--- src/rtl/btn_pkg.sv ---
// Shared types and width helpers for the push-button conditioning front end.
package btn_pkg;

  typedef enum logic [1:0] {
    StIdle        = 2'd0,
    StPressWait   = 2'd1,
    StPressed     = 2'd2,
    StReleaseWait = 2'd3
  } btn_state_e;

  function automatic int unsigned max_u(input int unsigned a, input int unsigned b);
    return (a > b) ? a : b;
  endfunction

  // Bits needed to hold the values 0..max_val.
  function automatic int unsigned cnt_width(input int unsigned max_val);
    return (max_val < 1) ? 1 : $clog2(max_val + 1);
  endfunction

  // Repeat spacing below 2 would make btn_pulse high on back-to-back cycles.
  function automatic int unsigned min_period(input int unsigned cycles);
    return (cycles < 2) ? 2 : cycles;
  endfunction

endpackage

--- src/rtl/btn_conditioner_if.sv ---
// Button pad and conditioned outputs bundled for the conditioner and its consumer.
interface btn_conditioner_if;

  logic btn_raw;
  logic btn_level;
  logic btn_pulse;

  modport master (
    output btn_raw,
    input  btn_level,
    input  btn_pulse
  );

  modport slave (
    input  btn_raw,
    output btn_level,
    output btn_pulse
  );

endinterface

--- src/rtl/sync_2ff.sv ---
// Two-flop synchroniser for a single asynchronous input, reset to 0.
module sync_2ff (
  input  logic clk_i,
  input  logic rst_i,
  input  logic d_i,
  output logic q_o
);

  logic meta_q;
  logic sync_q;

  always_ff @(posedge clk_i or posedge rst_i) begin
    if (rst_i) begin
      meta_q <= 1'b0;
      sync_q <= 1'b0;
    end else begin
      meta_q <= d_i;
      sync_q <= meta_q;
    end
  end

  assign q_o = sync_q;

endmodule

--- src/rtl/btn_conditioner.sv ---
// Push-button conditioner: synchronise, debounce, emit one pulse per press and
// optional auto-repeat pulses while the button is held.
module btn_conditioner
  import btn_pkg::*;
#(
  parameter int unsigned DEBOUNCE_CYCLES = 1000000,
  parameter bit          REPEAT_EN       = 1'b0,
  parameter int unsigned HOLD_CYCLES     = 50000000,
  parameter int unsigned REPEAT_CYCLES   = 10000000
) (
  input logic              clk,
  input logic              rst,
  btn_conditioner_if.slave btn_io
);

  localparam int unsigned HoldTgtI = min_period(HOLD_CYCLES);
  localparam int unsigned RepTgtI  = min_period(REPEAT_CYCLES);
  localparam int unsigned CntW     = cnt_width(DEBOUNCE_CYCLES);
  localparam int unsigned RcntW    = cnt_width(max_u(HoldTgtI, RepTgtI));

  localparam logic [CntW-1:0]  DebMax  = CntW'(DEBOUNCE_CYCLES);
  localparam logic [CntW-1:0]  CntOne  = CntW'(1);
  localparam logic [RcntW-1:0] HoldTgt = RcntW'(HoldTgtI);
  localparam logic [RcntW-1:0] RepTgt  = RcntW'(RepTgtI);

  logic s;

  btn_state_e state_q, state_d;
  logic [CntW-1:0]  cnt_q, cnt_d;
  logic [RcntW-1:0] rcnt_q, rcnt_d;
  logic             rep_q, rep_d;
  logic             level_q, level_d;
  logic             pulse_q, pulse_d;

  logic             deb_done;
  logic             rep_fire;
  logic [CntW-1:0]  cnt_inc;
  logic [RcntW-1:0] rcnt_inc;
  logic [RcntW-1:0] rcnt_tgt;

  sync_2ff u_sync (
    .clk_i (clk),
    .rst_i (rst),
    .d_i   (btn_io.btn_raw),
    .q_o   (s)
  );

  assign deb_done = (cnt_q == DebMax);
  assign cnt_inc  = (cnt_q == {CntW{1'b1}}) ? cnt_q : cnt_q + 1'b1;
  assign rcnt_inc = (rcnt_q == {RcntW{1'b1}}) ? rcnt_q : rcnt_q + 1'b1;
  // rep_q selects between the initial hold delay and the repeat period.
  assign rcnt_tgt = rep_q ? RepTgt : HoldTgt;

  always_ff @(posedge clk or posedge rst) begin
    if (rst) begin
      state_q <= StIdle;
    end else begin
      state_q <= state_d;
    end
  end

  always_comb begin
    state_d = state_q;
    case (state_q)
      StIdle: begin
        if (s) state_d = StPressWait;
      end
      StPressWait: begin
        if (!s) begin
          state_d = StIdle;
        end else if (deb_done) begin
          state_d = StPressed;
        end
      end
      StPressed: begin
        if (!s) state_d = StReleaseWait;
      end
      StReleaseWait: begin
        if (s) begin
          state_d = StPressed;
        end else if (deb_done) begin
          state_d = StIdle;
        end
      end
      default: state_d = StIdle;
    endcase
  end

  // Debounce and repeat counters; a release always takes priority over a due repeat.
  always_comb begin
    cnt_d    = cnt_q;
    rcnt_d   = rcnt_q;
    rep_d    = rep_q;
    rep_fire = 1'b0;
    case (state_q)
      StIdle: begin
        cnt_d  = s ? CntOne : '0;
        rcnt_d = '0;
        rep_d  = 1'b0;
      end
      StPressWait: begin
        if (!s || deb_done) begin
          cnt_d  = '0;
          rcnt_d = '0;
          rep_d  = 1'b0;
        end else begin
          cnt_d = cnt_inc;
        end
      end
      StPressed: begin
        if (!s) begin
          cnt_d  = CntOne;
          rcnt_d = '0;
          rep_d  = 1'b0;
        end else if (REPEAT_EN) begin
          if (rcnt_inc == rcnt_tgt) begin
            rep_fire = 1'b1;
            rcnt_d   = '0;
            rep_d    = 1'b1;
          end else begin
            rcnt_d = rcnt_inc;
          end
        end
      end
      StReleaseWait: begin
        rcnt_d = '0;
        rep_d  = 1'b0;
        if (s || deb_done) begin
          cnt_d = '0;
        end else begin
          cnt_d = cnt_inc;
        end
      end
      default: begin
        cnt_d  = '0;
        rcnt_d = '0;
        rep_d  = 1'b0;
      end
    endcase
  end

  always_comb begin
    level_d = (state_d == StPressed) || (state_d == StReleaseWait);
    pulse_d = ((state_q == StPressWait) && (state_d == StPressed)) || rep_fire;
  end

  always_ff @(posedge clk or posedge rst) begin
    if (rst) begin
      cnt_q   <= '0;
      rcnt_q  <= '0;
      rep_q   <= 1'b0;
      level_q <= 1'b0;
      pulse_q <= 1'b0;
    end else begin
      cnt_q   <= cnt_d;
      rcnt_q  <= rcnt_d;
      rep_q   <= rep_d;
      level_q <= level_d;
      pulse_q <= pulse_d;
    end
  end

  assign btn_io.btn_level = level_q;
  assign btn_io.btn_pulse = pulse_q;

endmodule

--- src/flat_wrapper.sv ---
// flat-port wrapper written by rule: the top's interface ports become plain ports
module btn_conditioner_flat import btn_pkg::*;
#(
  parameter int unsigned DEBOUNCE_CYCLES = 1000000,
  parameter bit          REPEAT_EN       = 1'b0,
  parameter int unsigned HOLD_CYCLES     = 50000000,
  parameter int unsigned REPEAT_CYCLES   = 10000000
)
  (clk, rst, btn_io_btn_raw, btn_io_btn_level, btn_io_btn_pulse);
  btn_conditioner_if btn_io_i ();
  input logic clk;
  input logic rst;
  input wire logic [$bits(btn_io_i.btn_raw)-1:0] btn_io_btn_raw;
  output wire logic [$bits(btn_io_i.btn_level)-1:0] btn_io_btn_level;
  output wire logic [$bits(btn_io_i.btn_pulse)-1:0] btn_io_btn_pulse;
  assign btn_io_i.btn_raw = btn_io_btn_raw;
  assign btn_io_btn_level = btn_io_i.btn_level;
  assign btn_io_btn_pulse = btn_io_i.btn_pulse;
  btn_conditioner #(.DEBOUNCE_CYCLES(DEBOUNCE_CYCLES), .REPEAT_EN(REPEAT_EN), .HOLD_CYCLES(HOLD_CYCLES), .REPEAT_CYCLES(REPEAT_CYCLES)) u_core (.clk(clk), .rst(rst), .btn_io(btn_io_i));
endmodule
--- config.mk ---
export PLATFORM = ihp-sg13g2
export DESIGN_NAME = btn_conditioner_flat
export DESIGN_NICKNAME = d
export VERILOG_FILES = /design/src/rtl/btn_pkg.sv /design/src/rtl/btn_conditioner_if.sv /design/src/rtl/sync_2ff.sv /design/src/rtl/btn_conditioner.sv /design/src/flat_wrapper.sv
export SDC_FILE = /design/constraint.sdc
export NUM_CORES = 1
export LEC_CHECK = 0
export BUFFER_PORTS_ARGS = -buffer_cell sg13g2_buf_4
export CAP_MARGIN = 40
export CORE_MARGIN = 20
export CORE_UTILIZATION = 35
export DETAILED_ROUTE_END_ITERATION = 12
export MAX_ROUTING_LAYER = Metal4
export REMOVE_ABC_BUFFERS = 1
export SETUP_SLACK_MARGIN = 0.2
export SLEW_MARGIN = 40
export SYNTH_ARGS = -nofsm -noshare
export SYNTH_HDL_FRONTEND = slang
export SYNTH_SLANG_ARGS = --single-unit
--- constraint.sdc ---
create_clock -name clk -period 1.6 [get_ports clk]
set_clock_uncertainty 0.05 [all_clocks]
set_input_delay 0.08 -clock clk [delete_from_list [all_inputs] [get_ports clk]]
set_output_delay 0.08 -clock clk [all_outputs]
set_load 0.005 [all_outputs]
==> qor.yml, run 1 <==
rows: 23
outcome: "completed"
yosys-mux-area-fraction: 0.00621
critical_path.max_fanout: 7
wirelength_mm: 5.29
ys_top_cells_by_count: "25 x dfrbpq_1, 19 x inv_1, 16 x nand2_1, 16 x nand3_1, 15 x nor3_1"
drv_fanout: 0
nets: 240
dp_hpwl_mm: 3.94
tritoncts: "done"
p_per_area_nw_per_um2: 348
wire_per_inst_um: 22.2
cts_max_level: 2
post-route-util: 0.422
synth_top_area_cell: "dfrbpq_1"
final_hold_viol_count: 0
hp-class: "input port to async pin"
die_w_um: 131
dieArea_um2: 17300
rsz0062_at_grt: "false"
grt_start_max_net_pins: 9
drc: 0
hold_slack_ns: 0.148
clkSinkCount: 25
clock_path_buffers: 2
dp.cells: 221
root_buffer: "buf_4"
vdd.ir_drop.worst_uv: 2440
drive_gt1_frac: 0.143
startpoint: "u_core.cnt_q[17]"
antenna_found_initial: 0
ff2ff_path_depth: 8
synth_most_common_cell: "dfrbpq_1"
ys_seq_elements: 25
finalCritPeriodShare: 0.850
yosysUniqueCellTypes: 30
viasPerCell: 6.65
min_period_ns: 1.36
finalSetupViolCount: 0
netlist_instances: 201
drtIter0Drc: 83
cp.buffers_inverters: 3
crit_path_top_delay_cell: "dfrbpq_1"
grt_pass1_vias: 1550
antenna_left: 0
fillers: 518
synth_compound_area_frac: 0.159
path_class: "register to register"
yosysWarningCount: 1
reg2reg_setup_slack_ns: 0.24
dpl-instance-area_um2: 3080
clkTransAtPathRegs_ns: 0.05
track_usage: 0.0589
numCtsBuffers: 5
initial_utilization: 0.369
r2r-end: "u_core.btn_io.btn_level"
avgSynthCellArea_um2: 14.5
synth_area_leaders: "dfrbpq_1 42%, nand4_1 5.2%, nand3_1 5.0%"
maxCapViolCount: 0
end_kind: "register"
grt_overflow: 0
vias: 1583
place_congestion: 0.569
start_kind: "register"
area_growth_pct: 14.3
synth_comb_area_leader: "simple AND/OR/NAND/NOR gates"
cp.arrival_ns: 1.39
worstReg2RegStart: "u_core.cnt_q[17]"
leakage_nw: 297
cp_top_family: "simple AND/OR/NAND/NOR gates"
fin_ws_ns: 0.240
seq_area_frac_synth: 0.419
insertion_delay_ns: 0.19
tap_cells: 0
synth-xor-area-share: 0.00497
slowest_delay_ns: 0.21
path_common_cell: "buf_8"
tns_ns: 0
drv_slew: 0
diodes: 0
fin_cells: 238
synth_flop_cell: "dfrbpq_1"
grt_pass1_wl_mm: 8.73
slew_headroom: 0.887
fmax_mhz: 735
syn-cell-area_um2: 2920
finalPower_mw: 1.16
yosysTopAreaCellShare: 0.419
place_ws_ns: 0.104
synthSimpleGateAreaFrac: 0.333
cp_data_required_time_ns: 1.63
die_h_um: 131
path_cells: "nand4_1 -> buf_2 -> or4_1 -> nor3_2 -> buf_8 -> buf_8 -> nand2_2 -> mux2_1"
worst_pin_slew_ns: 0.283
dr.pass1.iters: 4
io_buffer_count: 4
core_um2: 7930
fin_area_um2: 3340
ios: 5
## worst reg2reg max path, stage delays in order, from the launching register on
cell and delay, ns:
dfrbpq_1 0.21, nand4_1 0.12, buf_2 0.12, or4_1 0.21, nor3_2 0.14, buf_8 0.11, buf_8 0.08, nand2_2 0.07
mux2_1 0.14
## power by group
part	switching, mW	internal, mW	total, mW
Sequential	0.00600	0.848	0.854
Combinational	0.0278	0.0193	0.0471
Clock	0.139	0.121	0.261
Total	0.173	0.989	1.16
## final cells by class
| cell class | count | area [µm²] | area share |
|---|---|---|---|
| repair buffers | 42 | 415 | 0.124 |
| flip-flops and latches | 25 | 1240 | 0.370 |
| inverters | 19 | 103 | 0.0309 |
| clock buffers | 5 | 72.6 | 0.0217 |
| multi-input cells | 144 | 1500 | 0.448 |
| clock inverters | 3 | 16.3 | 0.00489 |
## worst max-delay path by stage
stage,end,slack [ns],cells past startpoint
after CTS,u_core.cnt_q[9],0.20,7
after global routing,u_core.btn_io.btn_level,0.19,8
after floorplan,u_core.cnt_q[18],-0.30,5
after detailed placement,u_core.btn_io.btn_level,0.10,6
after global placement,u_core.btn_io.btn_level,0.19,6
final,u_core.btn_io.btn_level,0.24,8
## flip-flops by register name (all words and copies together) (netlist names)
| register | flops |
|---|---|
| u_core.cnt_q | 20 |
| u_core.btn_io.btn_level | 1 |
| u_core.btn_io.btn_pulse | 1 |
| u_core.state_q | 1 |
| u_core.u_sync.meta_q | 1 |
| u_core.u_sync.q_o | 1 |
## repair_timing
action	in CTS	in global routing
pin swaps	1	6
endpoints found under the hold margin	1	0
endpoints found under the setup margin	18	22
setup buffers	1	7
resized for setup	2	17
hold buffers	1	0
## cell families (layout without fill, tap and decap cells)
kind of cell,after synthesis,after routing
buffers and inverters,32,69
DFF,25,25
and+or+nand+nor,99,99
muxes,1,1
xor gates and xnor gates,1,1
AOI/OAI and AO/OA,43,43
## placed cells by master, fill, tap and decap left out, types with 3 or more instances in the layout
cell and n:
inv_1 22, nand2_1 16, nor4_1 5, buf_8 3
nand3b_1 6, a22oi_1 12, dfrbpq_1 19, buf_2 5
nand3_1 16, buf_4 11, nand4_1 14, nand2b_1 4
nor3_1 14, or4_2 3, a221oi_1 3, a21o_1 10
dfrbpq_2 6, buf_1 27, a21oi_1 6, o21ai_1 12
nor2_1 7
## routing by layer
layer	part of all wire	vias up	wire (µm)	GRT usage
Metal4	0.034	0	178	0
Metal5	0	-	0	-
Metal1	-	826	-	-
Metal2	0.50	717	2650	0.0960
Metal3	0.47	40	2470	0.0754
Note: power is estimated with default switching activity, not from simulation.
==> inputs of run 2 (changes only) <==
CORE_UTILIZATION = 40   (was 35)
PLACE_DENSITY = 0.68   (was default)
==> run 2 against run 1 <==
Net effect:
- wire length up 7.3%
- die area is 8.8% lower
- power grew 0.14%
- clock-buffer cell count is the same
- combinational power increased by 4%
- cell count grew 0.84%
- sequential share of layout area increased by 0.18 points
- fmax is 0.22% lower
- utilization is 7.2 points higher
==> qor.yml, run 2 (synthesized netlist as in run 1, its figures left out) <==
slew_headroom: 0.883
route.metal3.wl_mm: 2.48
highest_layer: "Metal4"
p_per_area_nw_per_um2: 350
rows: 21
drv_fanout: 0
final_hold_viol_count: 0
wirelength_mm: 5.68
track_usage: 0.0708
largest_register_ffs: 20
path_class: "register to register"
viasPerCell: 6.86
antenna_found_initial: 0
grt_start_max_net_pins: 9
start_kind: "register"
dieArea_um2: 15700
tritoncts: "done"
reg2reg_setup_slack_ns: 0.24
final_common_cell: "buf_1"
drc: 0
r2r-end: "u_core.cnt_q[18]"
final_cell_mix: "29 x buf_1, 22 x inv_1, 19 x dfrbpq_1"
fillers: 420
grt_overflow: 0
top_register: "u_core.cnt_q"
worst_pin_slew_ns: 0.294
wl_metal4_um: 227
ff2ff_path_depth: 6
place_congestion: 0.572
drv_slew: 0
vias: 1647
regArea_um2: 1240
vdd.ir_drop.worst_uv: 3430
die_w_um: 125
leakage_nw: 222
dr.pass1.iters: 4
core_um2: 6740
multi_input_area_um2: 1510
diodes: 0
dp.cells: 219
cts_max_level: 2
dp_hpwl_mm: 4.18
nets: 242
root_buffer: "buf_4"
ios: 5
fin_cells: 240
io_buffer_count: 4
grt_pass1_wl_mm: 9.25
post-route-util: 0.493
finalPower_mw: 1.16
fmax_mhz: 734
clkSinkCount: 25
clock_path_buffers: 2
hp-class: "input port to async pin"
die_h_um: 125
initial_utilization: 0.433
grt_pass1_vias: 1517
min_period_ns: 1.36
finalCritPeriodShare: 0.852
critical_path.max_fanout: 8
numCtsBuffers: 5
insertion_delay_ns: 0.20
outcome: "completed"
tns_ns: 0
worstReg2RegStart: "u_core.cnt_q[8]"
drtIter0Drc: 119
drive_gt1_frac: 0.154
area_growth_pct: 13.8
wire_per_inst_um: 23.7
startpoint: "u_core.cnt_q[8]"
tap_cells: 0
clkTransAtPathRegs_ns: 0.05
wl_metal2_mm: 2.98
antenna_left: 0
cp_data_required_time_ns: 1.61
cp.arrival_ns: 1.37
maxCapViolCount: 0
end_kind: "register"
finalSetupViolCount: 0
crit_end: "u_core.cnt_q[18]"
rsz0062_at_grt: "true"
==> run 2: worst min path at each step <==
| stage | startpoint | end | slack, ns |
|---|---|---|---|
| floorplan | btn_io_btn_raw | u_core.u_sync.meta_q | 0.06 |
| global placement | btn_io_btn_raw | u_core.u_sync.meta_q | 0.12 |
| detailed placement | btn_io_btn_raw | u_core.u_sync.meta_q | 0.12 |
| CTS | rst | u_core.u_sync.q_o | 0.15 |
| global route | rst | u_core.u_sync.q_o | 0.16 |
| finish | rst | u_core.cnt_q[0] | 0.15 |
==> run 2: final cells by class <==
cell class | count | area share
Clock buffer | 5 | 0.0218
Sequential cell | 25 | 0.372
Timing Repair Buffer | 44 | 0.117
Inverter | 19 | 0.0311
Clock inverter | 3 | 0.00491
Multi-Input combinational cell | 144 | 0.453
==> run 2: where the power goes <==
part           switching (mW)  internal, mW  total [mW]
Sequential            0.00577         0.848       0.854
Combinational          0.0301        0.0187      0.0489
Clock                   0.140         0.121       0.261
Total                   0.176         0.988        1.16
==> run 2: what timing repair did <==
| item | 4_1_cts | 5_1_grt |
|---|---|---|
| setup buffers | 2 | 10 |
| resized for setup | 3 | 18 |
| pin swaps | 1 | 7 |
| hold buffers | 1 | 0 |
| endpoints found under the setup margin | 18 | 23 |
| hold endpoints to repair | 1 | 0 |
==> run 2: per-stage QoR <==
step	hold WS, ns	worst slack, ns	instance area [µm²]
final	0.153	0.237	3330
after global routing	0.160	0.140	3330
after CTS	0.148	0.206	3200
after detailed placement	0.123	0.0841	3060
after global placement	0.122	0.113	3060
after floorplan	0.0622	-0.302	2800
==> run 2: routing by layer <==
layer / up-vias / track usage
Metal5: - / -
Metal2: 764 / 0.131
Metal1: 836 / -
Metal4: 0 / 0
Metal3: 47 / 0.0786
==> run 2: worst max-delay path, stage by stage (launching register included) <==
cell and delay (ns):
dfrbpq_1 0.26, nand4_1 0.21, nor3_2 0.17, buf_8 0.12, and3_1 0.15, nand4_1 0.15, a22oi_1 0.11
